`src/rtl/fetch_unit_if.sv`:
```
// Interface: fetch_unit_if
// Groups the instruction-memory bus and the decode-side valid/ready bus of the
// fetch stage.
//   imem_addr  8   fetch address to instruction memory
//   imem_inst  32  memory read data (one cycle after the address)
//   out_valid  1   head of fetch buffer is valid
//   out_ready  1   decode accepts the head this cycle
//   out_pc     8   PC of head instruction
//   out_inst   32  head instruction word
// master = fetch unit side, slave = memory/decode side.
interface fetch_unit_if;
    logic [7:0]  imem_addr;
    logic [31:0] imem_inst;
    logic        out_valid;
    logic        out_ready;
    logic [7:0]  out_pc;
    logic [31:0] out_inst;

    modport master (
        output imem_addr,
        input  imem_inst,
        output out_valid,
        input  out_ready,
        output out_pc,
        output out_inst
    );

    modport slave (
        input  imem_addr,
        output imem_inst,
        input  out_valid,
        output out_ready,
        input  out_pc,
        input  out_inst
    );
endinterface

```
`src/rtl/fetch_unit.sv`:
```
// Module: fetch_unit
// Instruction-fetch stage in front of a 1-cycle-latency instruction memory.
// Holds the PC, issues fetches, captures returned words with their PC into a
// 2-entry buffer and hands (pc, inst) pairs to decode over valid/ready.
// Ports:
//   clk, rst_n       clock, asynchronous active-low reset
//   start            pulse, IDLE/HALT -> RUN
//   halt_req         pulse, RUN -> HALT (wins over start)
//   redirect_valid   load redirect_pc and flush in-flight/buffered fetches
//   redirect_pc      new PC on redirect
//   busy             RUN, fetch in flight, or buffer non-empty
//   bus              fetch_unit_if.master (memory + decode buses)
//
// state | meaning
// IDLE  | out of reset, no fetching
// RUN   | issuing fetches while buffer space allows
// HALT  | no new fetches, in-flight word still captured, buffer drains
module fetch_unit #(
    parameter logic [7:0] RESET_PC = 8'd0,
    parameter logic [7:0] PC_STEP  = 8'd1
) (
    input  logic              clk,
    input  logic              rst_n,
    input  logic              start,
    input  logic              halt_req,
    input  logic              redirect_valid,
    input  logic [7:0]        redirect_pc,
    output logic              busy,
    fetch_unit_if.master      bus
);
    localparam logic [1:0] ST_IDLE = 2'd0;
    localparam logic [1:0] ST_RUN  = 2'd1;
    localparam logic [1:0] ST_HALT = 2'd2;

    logic [1:0]  state;
    logic [1:0]  state_nxt;
    logic [7:0]  pc;
    logic [7:0]  req_pc_q;
    logic        req_valid_q;
    logic [7:0]  buf_pc   [2];
    logic [31:0] buf_inst [2];
    logic        head;
    logic        tail;
    logic [1:0]  count;
    logic        pop;
    logic        push;
    logic        issue;
    logic [2:0]  occupancy;

    assign bus.imem_addr = pc;
    assign bus.out_valid = (count != 2'd0);
    assign bus.out_pc    = buf_pc[head];
    assign bus.out_inst  = buf_inst[head];

    // A redirect discards both the popped head and the returning word.
    assign pop  = bus.out_valid & bus.out_ready & ~redirect_valid;
    assign push = req_valid_q & ~redirect_valid;

    // Entries the buffer will hold after this edge, counting the word in flight;
    // issuing only when this is <= 1 guarantees room when the new word returns.
    assign occupancy = {1'b0, count} + {2'b00, req_valid_q} - {2'b00, pop};
    assign issue     = (state == ST_RUN) & ~redirect_valid & (occupancy <= 3'd1);

    assign busy = (state == ST_RUN) | req_valid_q | (count != 2'd0);

    always_comb begin
        state_nxt = state;
        case (state)
            ST_IDLE: if (start && !halt_req) state_nxt = ST_RUN;
            ST_RUN:  if (halt_req)           state_nxt = ST_HALT;
            ST_HALT: if (start && !halt_req) state_nxt = ST_RUN;
            default:                         state_nxt = ST_IDLE;
        endcase
    end

    always_ff @(posedge clk or negedge rst_n) begin
        if (!rst_n) begin
            state <= ST_IDLE;
        end else begin
            state <= state_nxt;
        end
    end

    always_ff @(posedge clk or negedge rst_n) begin
        if (!rst_n) begin
            pc          <= RESET_PC;
            req_pc_q    <= 8'd0;
            req_valid_q <= 1'b0;
        end else begin
            req_valid_q <= issue;
            if (redirect_valid) begin
                pc <= redirect_pc;
            end else if (issue) begin
                req_pc_q <= pc;
                pc       <= pc + PC_STEP;
            end
        end
    end

    always_ff @(posedge clk or negedge rst_n) begin
        if (!rst_n) begin
            for (int i = 0; i < 2; i++) begin
                buf_pc[i]   <= 8'd0;
                buf_inst[i] <= 32'd0;
            end
            head  <= 1'b0;
            tail  <= 1'b0;
            count <= 2'd0;
        end else if (redirect_valid) begin
            head  <= 1'b0;
            tail  <= 1'b0;
            count <= 2'd0;
        end else begin
            if (push) begin
                buf_pc[tail]   <= req_pc_q;
                buf_inst[tail] <= bus.imem_inst;
                tail           <= ~tail;
            end
            if (pop) begin
                head <= ~head;
            end
            count <= count + {1'b0, push} - {1'b0, pop};
        end
    end
endmodule

```
`src/flat_wrapper.sv`:
```
// flat-port wrapper written by rule: the top's interface ports become plain ports
module fetch_unit_flat 
#(
    parameter logic [7:0] RESET_PC = 8'd0,
    parameter logic [7:0] PC_STEP  = 8'd1
)
  (clk, rst_n, start, halt_req, redirect_valid, redirect_pc, busy, bus_imem_addr, bus_imem_inst, bus_out_valid, bus_out_ready, bus_out_pc, bus_out_inst);
  fetch_unit_if bus_i ();
  input  logic clk;
  input  logic rst_n;
  input  logic start;
  input  logic halt_req;
  input  logic redirect_valid;
  input  logic [7:0] redirect_pc;
  output logic busy;
  output wire logic [$bits(bus_i.imem_addr)-1:0] bus_imem_addr;
  input wire logic [$bits(bus_i.imem_inst)-1:0] bus_imem_inst;
  output wire logic [$bits(bus_i.out_valid)-1:0] bus_out_valid;
  input wire logic [$bits(bus_i.out_ready)-1:0] bus_out_ready;
  output wire logic [$bits(bus_i.out_pc)-1:0] bus_out_pc;
  output wire logic [$bits(bus_i.out_inst)-1:0] bus_out_inst;
  assign bus_imem_addr = bus_i.imem_addr;
  assign bus_i.imem_inst = bus_imem_inst;
  assign bus_out_valid = bus_i.out_valid;
  assign bus_i.out_ready = bus_out_ready;
  assign bus_out_pc = bus_i.out_pc;
  assign bus_out_inst = bus_i.out_inst;
  fetch_unit #(.RESET_PC(RESET_PC), .PC_STEP(PC_STEP)) u_core (.clk(clk), .rst_n(rst_n), .start(start), .halt_req(halt_req), .redirect_valid(redirect_valid), .redirect_pc(redirect_pc), .busy(busy), .bus(bus_i));
endmodule
```
`config.mk`:
```
export PLATFORM = ihp-sg13g2
export DESIGN_NAME = fetch_unit_flat
export DESIGN_NICKNAME = d
export VERILOG_FILES = /design/src/rtl/fetch_unit_if.sv /design/src/rtl/fetch_unit.sv /design/src/flat_wrapper.sv
export SDC_FILE = /design/constraint.sdc
export NUM_CORES = 1
export LEC_CHECK = 0
export BUFFER_PORTS_ARGS = -buffer_cell sg13g2_buf_2
export CAP_MARGIN = 20
export CORE_MARGIN = 20
export CORE_UTILIZATION = 59
export CTS_CLUSTER_DIAMETER = 50
export CTS_CLUSTER_SIZE = 8
export DETAILED_ROUTE_END_ITERATION = 16
export PLACE_DENSITY = 0.87
export SLEW_MARGIN = 20
export SYNTH_ARGS = -nofsm -noshare
export SYNTH_HDL_FRONTEND = slang
export SYNTH_SLANG_ARGS = --single-unit
```
`constraint.sdc`:
```
create_clock -name clk -period 1.8 [get_ports clk]
set_input_delay 0.09 -clock clk [delete_from_list [all_inputs] [get_ports clk]]
set_output_delay 0.09 -clock clk [all_outputs]
set_load 0.03 [all_outputs]
```
`ihp-sg13g2_excerpts/config.mk`:
```
# Some lines of ihp-sg13g2/config.mk
# The design's config.mk overrides what is set with ?=.
export DONT_USE_CELLS += \
sg13g2_lgcp_1 \
sg13g2_sighold \
sg13g2_slgcp_1 \
sg13g2_dfrbp_2
export IO_PLACER_V ?= Metal2
export IO_PLACER_H ?= Metal3
export CORE_MARGIN ?= 17.5
export PLACE_DENSITY ?= 0.65
export MIN_ROUTING_LAYER    ?= Metal2
export MAX_ROUTING_LAYER    ?= Metal5
```
`ihp-sg13g2_excerpts/tech.lef`:
```
# Some lines of ihp-sg13g2/lef/sg13g2_tech.lef
LAYER Metal1
  TYPE ROUTING ;
  DIRECTION HORIZONTAL ;
  PITCH 0.42 ;
  WIDTH 0.16 ;
END Metal1
LAYER Metal2
  TYPE ROUTING ;
  DIRECTION VERTICAL ;
  PITCH 0.48 ;
  WIDTH 0.20 ;
END Metal2
LAYER Metal3
  TYPE ROUTING ;
  DIRECTION HORIZONTAL ;
  PITCH 0.42 ;
  WIDTH 0.20 ;
END Metal3
LAYER Metal4
  TYPE ROUTING ;
  DIRECTION VERTICAL ;
  PITCH 0.48 ;
  WIDTH 0.20 ;
END Metal4
LAYER Metal5
  TYPE ROUTING ;
  DIRECTION HORIZONTAL ;
  PITCH 0.42 ;
  WIDTH 0.20 ;
END Metal5
# Some lines of ihp-sg13g2/lef/sg13g2_stdcell.lef
SITE CoreSite
  CLASS CORE ;
  SIZE 0.48 BY 3.78 ;
END CoreSite
```
`ihp-sg13g2_excerpts/setRC.tcl`:
```
# Some lines of ihp-sg13g2/setRC.tcl
# Resistance in kohm and capacitance in pF, per um of wire. Final timing uses extracted values instead.
set_layer_rc -layer Metal2 -resistance 2.53519E-03 -capacitance 1.69121E-04
set_layer_rc -layer Metal3 -resistance 1.54329E-03 -capacitance 1.82832E-04
set_layer_rc -layer Metal4 -resistance 6.31424E-04 -capacitance 1.66454E-04
set_layer_rc -layer Metal5 -resistance 6.84051E-04 -capacitance 8.57431E-05
set_wire_rc -signal -resistance 2.07259E-03 -capacitance 1.73072E-04
set_wire_rc -clock -resistance 2.48603E-03 -capacitance 1.44812E-04
```
`ihp-sg13g2_excerpts/cells.lib`:
```
/* An excerpt, not the whole library; the values are those that the flow read. Cells: for some kinds
   of gate, the type with the most instances after synthesis of run 1. It also covers part of the
   worst setup path after synthesis of run 1. Some of that path's arcs have their delay table, with
   only the index points near the path's slews and loads. Of an arc's conditions, only those that
   set its delay on the path are kept. Other cells, attributes and tables are omitted. */
/* ihp-sg13g2/lib/sg13g2_stdcell_typ_1p20V_25C.lib */
library (sg13g2_stdcell_typ_1p20V_25C) {
  delay_model : table_lookup;
  capacitive_load_unit (1,pf);
  leakage_power_unit : "1pW";
  time_unit : "1ns";
  voltage_unit : "1V";
  input_threshold_pct_fall : 50;
  input_threshold_pct_rise : 50;
  nom_temperature : 25;
  nom_voltage : 1.2;
  output_threshold_pct_fall : 50;
  output_threshold_pct_rise : 50;
  slew_lower_threshold_pct_fall : 20;
  slew_lower_threshold_pct_rise : 20;
  slew_upper_threshold_pct_fall : 80;
  slew_upper_threshold_pct_rise : 80;
  operating_conditions (sg13g2_stdcell_typ_1p20V_25C) {
    process : 1;
    temperature : 25;
    voltage : 1.2;
  }
  lu_table_template (TIMING_DELAY_7x7ds1) {
    variable_1 : input_net_transition;
    variable_2 : total_output_net_capacitance;
  }
  cell (sg13g2_and3_1) {
    area : 12.7008;
    pin (X) {
      direction : "output";
      function : "(A*B*C)";
      max_capacitance : 0.3;
      timing () {
        related_pin : "C";
        timing_sense : positive_unate;
        timing_type : combinational;
        cell_rise (TIMING_DELAY_7x7ds1) {
          index_1 ("0.0186, 0.0966, 0.174");
          index_2 ("0.001, 0.0234");
          values ( \
            "0.102966, 0.178324", \
            "0.132, 0.208011", \
            "0.152779, 0.230248" \
          );
        }
      }
    }
    pin (A) {
      direction : "input";
      capacitance : 0.00253572;
    }
    pin (B) {
      direction : "input";
      capacitance : 0.00251441;
    }
    pin (C) {
      direction : "input";
      capacitance : 0.00252248;
    }
  }
  cell (sg13g2_and4_1) {
    area : 14.5152;
    pin (X) {
      direction : "output";
      function : "(A*B*C*D)";
      max_capacitance : 0.3;
      timing () {
        related_pin : "B";
        timing_sense : positive_unate;
        timing_type : combinational;
        cell_rise (TIMING_DELAY_7x7ds1) {
          index_1 ("0.0966, 0.174, 0.3294, 0.6408");
          index_2 ("0.001, 0.0234");
          values ( \
            "0.157046, 0.240545", \
            "0.18056, 0.26552", \
            "0.217087, 0.304998", \
            "0.270831, 0.3647" \
          );
        }
      }
    }
    pin (A) {
      direction : "input";
      capacitance : 0.00236977;
    }
    pin (B) {
      direction : "input";
      capacitance : 0.00249579;
    }
    pin (C) {
      direction : "input";
      capacitance : 0.00249119;
    }
    pin (D) {
      direction : "input";
      capacitance : 0.00249915;
    }
  }
  cell (sg13g2_buf_2) {
    area : 9.072;
    cell_leakage_power : 181.545;
    pin (X) {
      direction : "output";
      function : "A";
      max_capacitance : 0.6;
    }
    pin (A) {
      direction : "input";
      capacitance : 0.00261926;
    }
  }
  cell (sg13g2_dfrbpq_1) {
    area : 48.9888;
    cell_leakage_power : 510.516;
    pin (Q) {
      direction : "output";
      function : "IQ";
      max_capacitance : 0.3;
      timing () {
        related_pin : "CLK";
        timing_sense : non_unate;
        timing_type : rising_edge;
        cell_rise (TIMING_DELAY_7x7ds1) {
          index_1 ("0.0186, 0.0966, 0.174");
          index_2 ("0.039, 0.0648");
          values ( \
            "0.264872, 0.336742", \
            "0.303134, 0.374646", \
            "0.328671, 0.400172" \
          );
        }
      }
    }
    pin (CLK) {
      direction : "input";
      capacitance : 0.00276968;
    }
    pin (D) {
      direction : "input";
      capacitance : 0.00141962;
    }
    pin (RESET_B) {
      direction : "input";
      capacitance : 0.00508666;
    }
    ff (IQ,IQN) {
      clear : "RESET_B'";
      clocked_on : "CLK";
      next_state : "D";
    }
  }
  cell (sg13g2_mux2_1) {
    area : 18.144;
    cell_leakage_power : 246.339;
    pin (X) {
      direction : "output";
      function : "(!S*A0)+(S*A1)";
      max_capacitance : 0.3;
      timing () {
        related_pin : "A0";
        timing_sense : positive_unate;
        timing_type : combinational;
        cell_fall (TIMING_DELAY_7x7ds1) {
          index_1 ("0.0186, 0.0966");
          index_2 ("0.001, 0.0234");
          values ( \
            "0.0971854, 0.171616", \
            "0.128783, 0.204304" \
          );
        }
      }
    }
    pin (A0) {
      direction : "input";
      capacitance : 0.00278055;
    }
    pin (A1) {
      direction : "input";
      capacitance : 0.00288461;
    }
    pin (S) {
      direction : "input";
      capacitance : 0.00505031;
    }
  }
  cell (sg13g2_o21ai_1) {
    area : 9.072;
    cell_leakage_power : 126.64;
    pin (Y) {
      direction : "output";
      function : "!((A1+A2)*B1)";
      max_capacitance : 0.3;
      timing () {
        related_pin : "B1";
        timing_sense : negative_unate;
        timing_type : combinational;
        when : "(!A1 * A2)";
        cell_fall (TIMING_DELAY_7x7ds1) {
          index_1 ("0.0186, 0.0966");
          index_2 ("0.001, 0.0234, 0.039");
          values ( \
            "0.0305325, 0.125421, 0.189685", \
            "0.0513187, 0.164905, 0.230136" \
          );
        }
      }
    }
    pin (A1) {
      direction : "input";
      capacitance : 0.00337155;
    }
    pin (A2) {
      direction : "input";
      capacitance : 0.0033406;
    }
    pin (B1) {
      direction : "input";
      capacitance : 0.00320963;
    }
  }
  cell (sg13g2_xnor2_1) {
    area : 14.5152;
    pin (Y) {
      direction : "output";
      function : "!(A^B)";
      max_capacitance : 0.3;
      timing () {
        related_pin : "B";
        timing_sense : positive_unate;
        timing_type : combinational;
        when : "A";
        cell_fall (TIMING_DELAY_7x7ds1) {
          index_1 ("0.0186, 0.0966");
          index_2 ("0.001, 0.0234");
          values ( \
            "0.0719399, 0.16319", \
            "0.103958, 0.197621" \
          );
        }
      }
    }
    pin (A) {
      direction : "input";
      capacitance : 0.00562179;
    }
    pin (B) {
      direction : "input";
      capacitance : 0.00508831;
    }
  }
}
```
---- Use of the excerpt's cells after synthesis of run 1 ----
instances and area
  cell type                      number  area of all instances (um^2)
  mux2_1                         133     2,413.2
  dfrbpq_1                       103     5,045.8
  o21ai_1                        12      108.9
  buf_2                          9       81.6
  xnor2_1                        7       101.6
  and4_1                         3       43.5
  and3_1                         3       38.1
  types not in the excerpt (21)  44      435.4
  total                          314     8,268.2

---- Slew, load and delay along the worst setup path after synthesis of run 1 ----
Ideal clock, no wire load.
launch
  path type ............................... register -> register
  launch clock arrival .................... 0.0000 ns
arc by arc
  cell type  pins      transitions   slew at the input (ns)  load (pF)  arc delay (ns)
  dfrbpq_1   CLK -> Q  rise -> rise  0.0000                  0.0462     0.2758
  and4_1     B -> X    rise -> rise  0.1944                  0.0108     0.2228
  and3_1     C -> X    rise -> rise  0.0720                  0.0033     0.1306
  o21ai_1    B1 -> Y   rise -> fall  0.0382                  0.0078     0.0660
  xnor2_1    B -> Y    fall -> fall  0.0771                  0.0027     0.1032
  mux2_1     A0 -> X   fall -> fall  0.0535                  0.0014     0.1128
end of the path
  arrival time ............................ 0.9112 ns
  data required time ...................... 1.6781 ns
  setup slack ............................. 0.7670 ns

==> impl_metrics.yaml, run 1 <==
power:
  comb_power_share_pct: 21.9
  ir_drop_mv: 7.095
  clockPowerShare_pct: 17.8
  intPower_mw: 5.389
  p_sw_mw: 1.514
  leakagePower_nw: 279.6
  seqPwrFrac_pct: 60.3
  swShare_pct: 21.93
  powerDensity_mw_per_mm2: 663.7
grt:
  first_global_vias: 3333
  antenna_found_initial: 0
  grt_pass1_wl_mm: 22.44
  grt_max_degree: 17
  overflow: 0
  grt_use_total_pct: 8.061
timing:
  rsz0062_at_grt: "false"
  post-route-min-period_ns: 1.398
  worst_pin_slew_ns: 0.3199
  fin_ws_ns: 0.4020
  hold_violations: 0
  fmaxAchievable_mhz: 715.3
  setup_violations: 0
  min_period_over_period_pct: 77.67
  drv_fanout: 1
  relSlewSlack_pct: 87.24
  drv_slew: 0
  tns_ns: 0
  fin_skew_ns: 0.004034
  timing.hold.ws_ns: 0.02095
detailed_routing:
  wl_per_cell_um: 29.06
  drc: 0
  firstDrtPassIters: 4
  routed_via_density: 5.926
  dr_wl_metal4_um: 92
  drt-metal2-wl_mm: 7.938
  metal3_length_mm: 6.530
  vias: 2969
  ant_nets: 0
  drt_wl_total_mm: 14.56
  drt-initial-drc-count: 156
floorplan:
  die_x_um: 158.4
  num_rows: 30
  die_h_um: 158.4
  taps: 0
  start_util_pct: 61.75
  ios: 96
  design.die.area_mm2: 0.02508
  core_mm2: 0.01339
worst_setup_path:
  critPathKind: "reg -> out"
  reg2reg_depth: 4
  cp.depth: 4
  cp-start-kind: "flip-flop"
  crit_top_cell: "buf_2"
  endpoint_kind: "output port"
  cp_cell_sequence: "buf_2 -> buf_1 -> mux2_1 -> buf_2"
  cp_slowest_cell: "buf_1"
  critPathBufInv: 3
  cp_data_arrival_time_ns: 1.31
  crit_fanout: 8
  max_stage_delay_ns: 0.24
  cp_top_family: "buffers and inverters"
  required_ns: 1.71
synthesis:
  yosys_warnings: 1
  ys_types: 28
  syn_area_mm2: 0.008268
  ys_seq_area_share_pct: 61.03
  syn_nets: 360
  syn-instance-count: 314
  ys_ff_latch: 103
  synth_area_per_cell_um2: 26.33
clock_tree:
  clkTransAtPathRegs_ns: 0.04
  clkSinkCount: 103
  clock_latency_ns: 0.33
  postCtsResizedCells: 0
  root_buffer: "buf_4"
  hold_buffers: 42
  cts_tree: "built"
  cts_made_buffers: 17
  h-tree-depth: 4
  cts_setup_buffers: 0
  cts_buffer_depth: 2
layout:
  antenna-diode-count: 0
  mostFrequentLayoutCells: "mux2_1 (133), dfrbpq_1 (103), buf_2 (96)"
  drive_gt1_share_pct: 23.95
  final_common_cell: "mux2_1"
  fillers: 473
  areaGrowthSynthToFinish_pct: 25.78
  design_area_mm2: 0.01040
  fin_nets: 540
place:
  gp_congestion: 0.5346
  placed_area_mm2: 0.009273
  place_ws_ns: 0.5122
  numPortBuffers: 95
  dp_hpwl_mm: 10.82
job:
  maxCapViolations: 0
outcome:
  violations: "max-fanout violations"
  status: "finished, violations left"
worst_hold_path:
  whs_path_depth: 4
  holdCritPathClass: "in -> reg"
-- final timing paths --
check / from / to / slack (ns)
max reg2reg: u_core.req_valid_q / u_core.buf_pc[9] / 0.51
max in group asynchronous: rst_n / u_core.buf_inst[39] / 1.29
min reg2reg: u_core.buf_inst[30] / u_core.buf_inst[30] / 0.32
min: start / u_core.state[1] / 0.02
max: u_core.head / bus_out_pc[4] / 0.40
min in group asynchronous: rst_n / u_core.bus.imem_addr[2] / 0.12
-- cells by family (layout without fill, tap and decap cells) --
kind of cell / after synthesis / after routing / synth area share, %
AO/OA/AOI/OAI: 17 / 17 / 1.996
XOR/XNOR: 10 / 10 / 1.756
flip-flops: 103 / 103 / 61.03
multiplexers: 133 / 133 / 29.19
buffers and inverters: 19 / 206 / 2.019
AND/OR/NAND/NOR: 32 / 32 / 4.016
-- stage by stage --
| stage | total power [mW] | utilization (%) | cells |
|---|---|---|---|
| floorplan | 5.111 | - | 314 |
| global placement | 5.612 | 69.25 | 433 |
| detailed placement | 5.660 | 69.25 | 433 |
| CTS | 6.940 | 77.67 | 501 |
| global route | 7.146 | 77.67 | 501 |
| finish | 6.903 | 77.67 | 501 |
-- cell type report --
class	count	area (um^2)	share of cell area (%)
sequential	103	5046	48.52
multi-input combinational	192	3055	29.38
timing repair buffer	178	1847	17.76
clock buffer	17	391.9	3.768
clock inverter	9	48.99	0.4710
inverter	2	10.89	0.1047
-- sequential cells by signal, summed over array words and instances (netlist names) --
register and cells:
u_core.buf_inst 64, u_core.buf_pc 16, u_core.bus.imem_addr 8, u_core.req_pc_q 8
u_core.count 2, u_core.state 2, u_core.head 1, u_core.req_valid_q 1
u_core.tail 1
-- power groups by stage --
stage | registers (mW) | clock network, mW | logic (mW)
after floorplan | 4.14 | 0 | 0.973
after global placement | 4.18 | 0 | 1.43
after detailed placement | 4.20 | 0 | 1.46
after CTS | 4.17 | 1.25 | 1.53
after global routing | 4.21 | 1.32 | 1.61
final | 4.16 | 1.23 | 1.51
-- worst min-delay path, cell delays in order --
cell and delay (ns):
buf_2 0.06, inv_1 0.03, o21ai_1 0.08, o21ai_1 0.06
-- cells in the mapped netlist (all sizes together) --
| cell | instances | area, um^2 |
|---|---|---|
| a22oi | 1 | 10.85 |
| and3 | 3 | 38.10 |
| nand3 | 1 | 9.072 |
| or2 | 1 | 10.89 |
| and2 | 2 | 18.14 |
| xor2 | 3 | 43.55 |
| and4 | 3 | 43.55 |
| xnor2 | 7 | 101.6 |
| nand2 | 5 | 36.29 |
| a21oi | 3 | 32.66 |
| nor2b | 4 | 43.55 |
| mux2 | 133 | 2413 |
| nand2b | 3 | 27.22 |
| nor2 | 5 | 43.55 |
| inv | 2 | 10.89 |
| o21ai | 12 | 108.9 |
| buf | 17 | 156.0 |
| nor4 | 1 | 10.89 |
| a21o | 1 | 12.70 |
| nand3b | 2 | 25.40 |
| nor3 | 2 | 25.40 |
| dfrbpq | 103 | 5046 |
-- routing by layer --
layer	vias up	share of wire (%)	global-route usage, %
Metal2	1370	55	20.31
Metal4	0	0.63	0
Metal3	26	45	12.77
Metal1	1573	-	-
Metal5	-	0	0
No activity file was read; power rests on OpenSTA's default activity.
==> run 2: changes to the inputs <==
--- a/config.mk
+++ b/config.mk
@@ -8,11 +8,11 @@
 export BUFFER_PORTS_ARGS = -buffer_cell sg13g2_buf_2
 export CAP_MARGIN = 20
 export CORE_MARGIN = 20
-export CORE_UTILIZATION = 59
+export CORE_UTILIZATION = 55
 export CTS_CLUSTER_DIAMETER = 50
 export CTS_CLUSTER_SIZE = 8
 export DETAILED_ROUTE_END_ITERATION = 16
-export PLACE_DENSITY = 0.87
+export PLACE_DENSITY = 0.82
 export SLEW_MARGIN = 20
 export SYNTH_ARGS = -nofsm -noshare
 export SYNTH_HDL_FRONTEND = slang
==> constraint.sdc (replaced) <==
create_clock -name clk -period 1.4 [get_ports clk]
set_input_delay 0.07 -clock clk [delete_from_list [all_inputs] [get_ports clk]]
set_output_delay 0.07 -clock clk [all_outputs]
set_load 0.03 [all_outputs]
==> impl_metrics.yaml, run 2 (synthesized netlist as in run 1, its figures left out) <==
layout:
  largest_reg_flops: 64
  mostFrequentLayoutCells: "mux2_1 (133), buf_2 (105), dfrbpq_1 (102)"
  areaGrowthSynthToFinish_pct: 26.49
  antenna-diode-count: 0
  max_flop_register: "u_core.buf_inst"
  fillers: 575
  reg_top3: "u_core.buf_inst (64), u_core.buf_pc (16)"
  drive_gt1_share_pct: 26.55
  multi_input_comb_area_mm2: 0.003055
  regArea_mm2: 0.005048
  fin_nets: 540
  final_cells: 501
  final_common_cell: "mux2_1"
outcome:
  violations: "max-fanout violations"
  status: "finished, violations left"
worst_setup_path:
  cp_data_arrival_time_ns: 1.48
  r2r_end: "u_core.req_pc_q[6]"
  rr_startpoint: "u_core.count[0]"
  rrSetupSlack_ns: 0.14
  crit_path_end: "u_core.req_pc_q[6]"
  crit_fanout: 8
  startpoint: "u_core.count[0]"
  required_ns: 1.62
  cp-start-kind: "flip-flop"
  critPathKind: "reg -> reg"
  endpoint_kind: "flip-flop"
  reg2reg_depth: 6
job:
  maxCapViolations: 0
timing:
  worst_pin_slew_ns: 0.2410
  fin_ws_ns: 0.1351
  hold_violations: 0
  drv_fanout: 1
  rsz0062_at_grt: "false"
  tns_ns: 0
  relSlewSlack_pct: 90.39
  fin_skew_ns: 0.003511
  min_period_over_period_pct: 90.35
  setup_violations: 0
  drv_slew: 0
  post-route-min-period_ns: 1.265
  fmaxAchievable_mhz: 790.6
detailed_routing:
  top_layer: "Metal4"
  dr_wl_metal4_um: 58
  firstDrtPassIters: 4
  wl_per_cell_um: 29.65
  drt-initial-drc-count: 114
  drt-metal2-wl_mm: 8.605
  metal3_length_mm: 6.191
  routed_via_density: 5.986
  vias: 2999
  drc: 0
  drt_wl_total_mm: 14.85
  ant_nets: 0
place:
  numPortBuffers: 95
  place_ws_ns: 0.1704
  gp_congestion: 0.5282
  dp_hpwl_mm: 10.78
  dp.cells: 432
floorplan:
  core_mm2: 0.01434
  design.die.area_mm2: 0.02644
  num_rows: 31
  taps: 0
  start_util_pct: 57.65
  die_x_um: 162.6
  ios: 96
  die_h_um: 162.6
clock_tree:
  cts_setup_buffers: 0
  cts_buffer_depth: 2
  clock_latency_ns: 0.34
  cts_tree: "built"
  root_buffer: "buf_4"
  cts_made_buffers: 17
  h-tree-depth: 4
  clkSinkCount: 103
  clkTransAtPathRegs_ns: 0.04
power:
  ir_drop_mv: 11.30
  leakagePower_nw: 331.6
  powerDensity_mw_per_mm2: 851.5
grt:
  overflow: 0
  grt_max_degree: 17
  first_global_vias: 3304
  grt_pass1_wl_mm: 22.69
  antenna_found_initial: 0
  grt_use_total_pct: 7.652
worst_hold_path:
  holdCritPathClass: "in -> reg"
[run 2: worst min path at each step]
stage	startpoint	cells after the start	to	slack, ns
final	redirect_pc[7]	4	u_core.bus.imem_addr[7]	0.02
after detailed placement	halt_req	2	u_core.state[0]	0.20
after floorplan	halt_req	1	u_core.state[0]	0.12
after global placement	halt_req	2	u_core.state[0]	0.20
after CTS	start	4	u_core.state[1]	0.007
after global routing	start	4	u_core.state[1]	0.01
[run 2: timing repair]
item / 4_1_cts / 5_1_grt
endpoints found under the hold margin: 75 / 0
setup endpoints to repair: 0 / 21
hold buffers: 43 / 0
gates resized for setup: 0 / 3
[run 2: cell type report]
| class | instances | area share, % |
|---|---|---|
| inverters | 2 | 0.1041 |
| flip-flops and latches | 103 | 48.27 |
| multi-input cells | 192 | 29.22 |
| clock buffers | 17 | 3.747 |
| clock inverters | 9 | 0.4684 |
| repair buffers | 178 | 18.20 |
[run 2: report_power, final]
| part | internal [mW] | switching [mW] | total [mW] |
|---|---|---|---|
| Clock | 0.882 | 0.691 | 1.57 |
| Sequential | 5.05 | 0.319 | 5.37 |
| Combinational | 0.998 | 0.960 | 1.96 |
[run 2: through the flow]
step / utilization (%) / hold WS, ns / area, um^2 / total power, mW
CTS: 72.88 / 0.006609 / 10450 / 8.945
detailed placement: 64.91 / 0.2006 / 9310 / 7.286
finish: 72.92 / 0.01915 / 10460 / 8.906
global placement: 64.91 / 0.1959 / 9310 / 7.232
global route: 72.92 / 0.01101 / 10460 / 9.218
floorplan: - / 0.1227 / 8268 / 6.571
[run 2: routing by layer]
layer	track usage [%]	up-vias
Metal5	0	-
Metal4	0	0
Metal1	-	1577
Metal3	11.17	22
Metal2	20.57	1400
[run 2: worst max-delay path: stages, from the launching register on]
cell      delay, ns
dfrbpq_1       0.19
nand2b_1       0.10
a21oi_2        0.17
o21ai_1        0.17
nor2_2         0.08
buf_1          0.22
mux2_1         0.21
==> run 3: changes to the inputs <==
--- a/config.mk
+++ b/config.mk
@@ -13,6 +13,7 @@
 export CTS_CLUSTER_SIZE = 8
 export DETAILED_ROUTE_END_ITERATION = 16
 export PLACE_DENSITY = 0.82
+export REMOVE_ABC_BUFFERS = 1
 export SLEW_MARGIN = 20
 export SYNTH_ARGS = -nofsm -noshare
 export SYNTH_HDL_FRONTEND = slang
==> impl_metrics.yaml, run 3 (synthesized netlist as in run 1, its figures left out) <==
place:
  gp_congestion: 0.5393
  placed_area_mm2: 0.009344
  dp.cells: 440
  dp_hpwl_mm: 11.11
  numPortBuffers: 95
detailed_routing:
  ant_nets: 0
  wl_per_cell_um: 29.93
  drc: 0
  drt-initial-drc-count: 125
  drt_wl_total_mm: 15.29
  firstDrtPassIters: 4
  routed_via_density: 5.857
  vias: 2993
timing:
  worst_pin_slew_ns: 0.2515
  min_period_over_period_pct: 91.29
  rsz0062_at_grt: "false"
  setup_violations: 0
  fmaxAchievable_mhz: 782.4
  tns_ns: 0
  drv_fanout: 1
  post-route-min-period_ns: 1.278
  relSlewSlack_pct: 89.97
  hold_violations: 0
  drv_slew: 0
  fin_skew_ns: 0.005467
layout:
  mostFrequentLayoutCells: "mux2_1 (133), buf_2 (108), dfrbpq_1 (103)"
  design_area_mm2: 0.01053
  antenna-diode-count: 0
  fin_nets: 550
  largest_reg_flops: 64
  final_common_cell: "mux2_1"
  final_core_util_pct: 73.41
  areaGrowthSynthToFinish_pct: 27.34
  max_flop_register: "u_core.buf_inst"
  final_cells: 511
  drive_gt1_share_pct: 26.03
  reg_top3: "u_core.buf_inst (64), u_core.buf_pc (16)"
worst_hold_path:
  holdCritPathClass: "in -> reg"
outcome:
  status: "finished, violations left"
  violations: "max-fanout violations"
clock_tree:
  clock_latency_ns: 0.34
  clkTransAtPathRegs_ns: 0.04
  cts_made_buffers: 17
  clkSinkCount: 103
  cts_setup_buffers: 0
  root_buffer: "buf_4"
  h-tree-depth: 4
  cts_buffer_depth: 2
  cts_tree: "built"
grt:
  antenna_found_initial: 0
  first_global_vias: 3355
  grt_use_total_pct: 7.860
  grt_max_degree: 17
  overflow: 0
  grt_pass1_wl_mm: 23.29
worst_setup_path:
  required_ns: 1.33
  cp-start-kind: "flip-flop"
  crit_top_cell: "buf_2"
  crit_fanout: 8
  rrSetupSlack_ns: 0.19
  endpoint_kind: "output port"
  cp_cell_sequence: "buf_2 -> buf_1 -> mux2_1 -> buf_2"
  max_stage_delay_ns: 0.21
  cp_slowest_cell: "dfrbpq_1"
  cp_data_arrival_time_ns: 1.21
  critPathKind: "reg -> out"
floorplan:
  start_util_pct: 57.65
  core_mm2: 0.01434
  ios: 96
  die_h_um: 162.6
  taps: 0
  die_x_um: 162.6
  num_rows: 31
  design.die.area_mm2: 0.02644
power:
  finalPower_mw: 8.910
  ir_drop_mv: 9.293
  powerDensity_mw_per_mm2: 846.3
  leakagePower_nw: 334.2
job:
  maxCapViolations: 0
## run 3: timing repair
| action | 4_1_cts | 5_1_grt |
|---|---|---|
| gates resized for setup | 0 | 3 |
| hold buffers | 45 | 0 |
| hold endpoints to repair | 74 | 0 |
| endpoints found under the setup margin | 0 | 16 |
## run 3: final cells by class
cell class / count / area (um^2)
clock buffers: 17 / 391.9
clock inverters: 9 / 48.99
fillers: 543 / 3814
inverters: 2 / 10.89
multi-input cells: 192 / 3055
flip-flops and latches: 103 / 5046
repair buffers: 188 / 1976
## run 3: worst paths after layout
kind	from	endpoint	cells after the start
hold / removal	redirect_pc[7]	u_core.bus.imem_addr[7]	4
setup / recovery	u_core.head	bus_out_inst[31]	4
hold reg to reg	u_core.buf_inst[33]	u_core.buf_inst[33]	1
setup reg to reg	u_core.count[0]	u_core.req_pc_q[0]	6
min in group asynchronous	rst_n	u_core.buf_inst[39]	2
max in group asynchronous	rst_n	u_core.buf_inst[57]	3
## run 3: per-stage QoR
step                      setup slack, ns  hold WS [ns]
final                              0.1219       0.03740
after global routing             0.001472       0.01230
after CTS                         0.03463       0.02062
after detailed placement           0.2001        0.2030
after global placement             0.2506        0.1958
after floorplan                   -0.5451        0.1227
## run 3: power breakdown
| part | switching [mW] | total [mW] | internal, mW |
|---|---|---|---|
| Sequential | 0.307 | 5.36 | 5.05 |
| Combinational | 0.959 | 1.96 | 1.00 |
| Clock | 0.703 | 1.59 | 0.883 |
| Total | 1.97 | 8.91 | 6.94 |
## run 3: critical path: cells and delay by family (launching register included)
| kind | cells | cell delay (ns) |
|---|---|---|
| buffers and inverters | 3 | 0.45 |
| flip-flops | 1 | 0.21 |
| multiplexers | 1 | 0.20 |
## run 3: routing by layer
metal | GRT usage (%) | vias to the layer above | wire length [um]
Metal5 | 0 | - | 0
Metal3 | 11.97 | 15 | 6615
Metal4 | 0 | 0 | 86
Metal1 | - | 1595 | -
Metal2 | 20.48 | 1383 | 8590
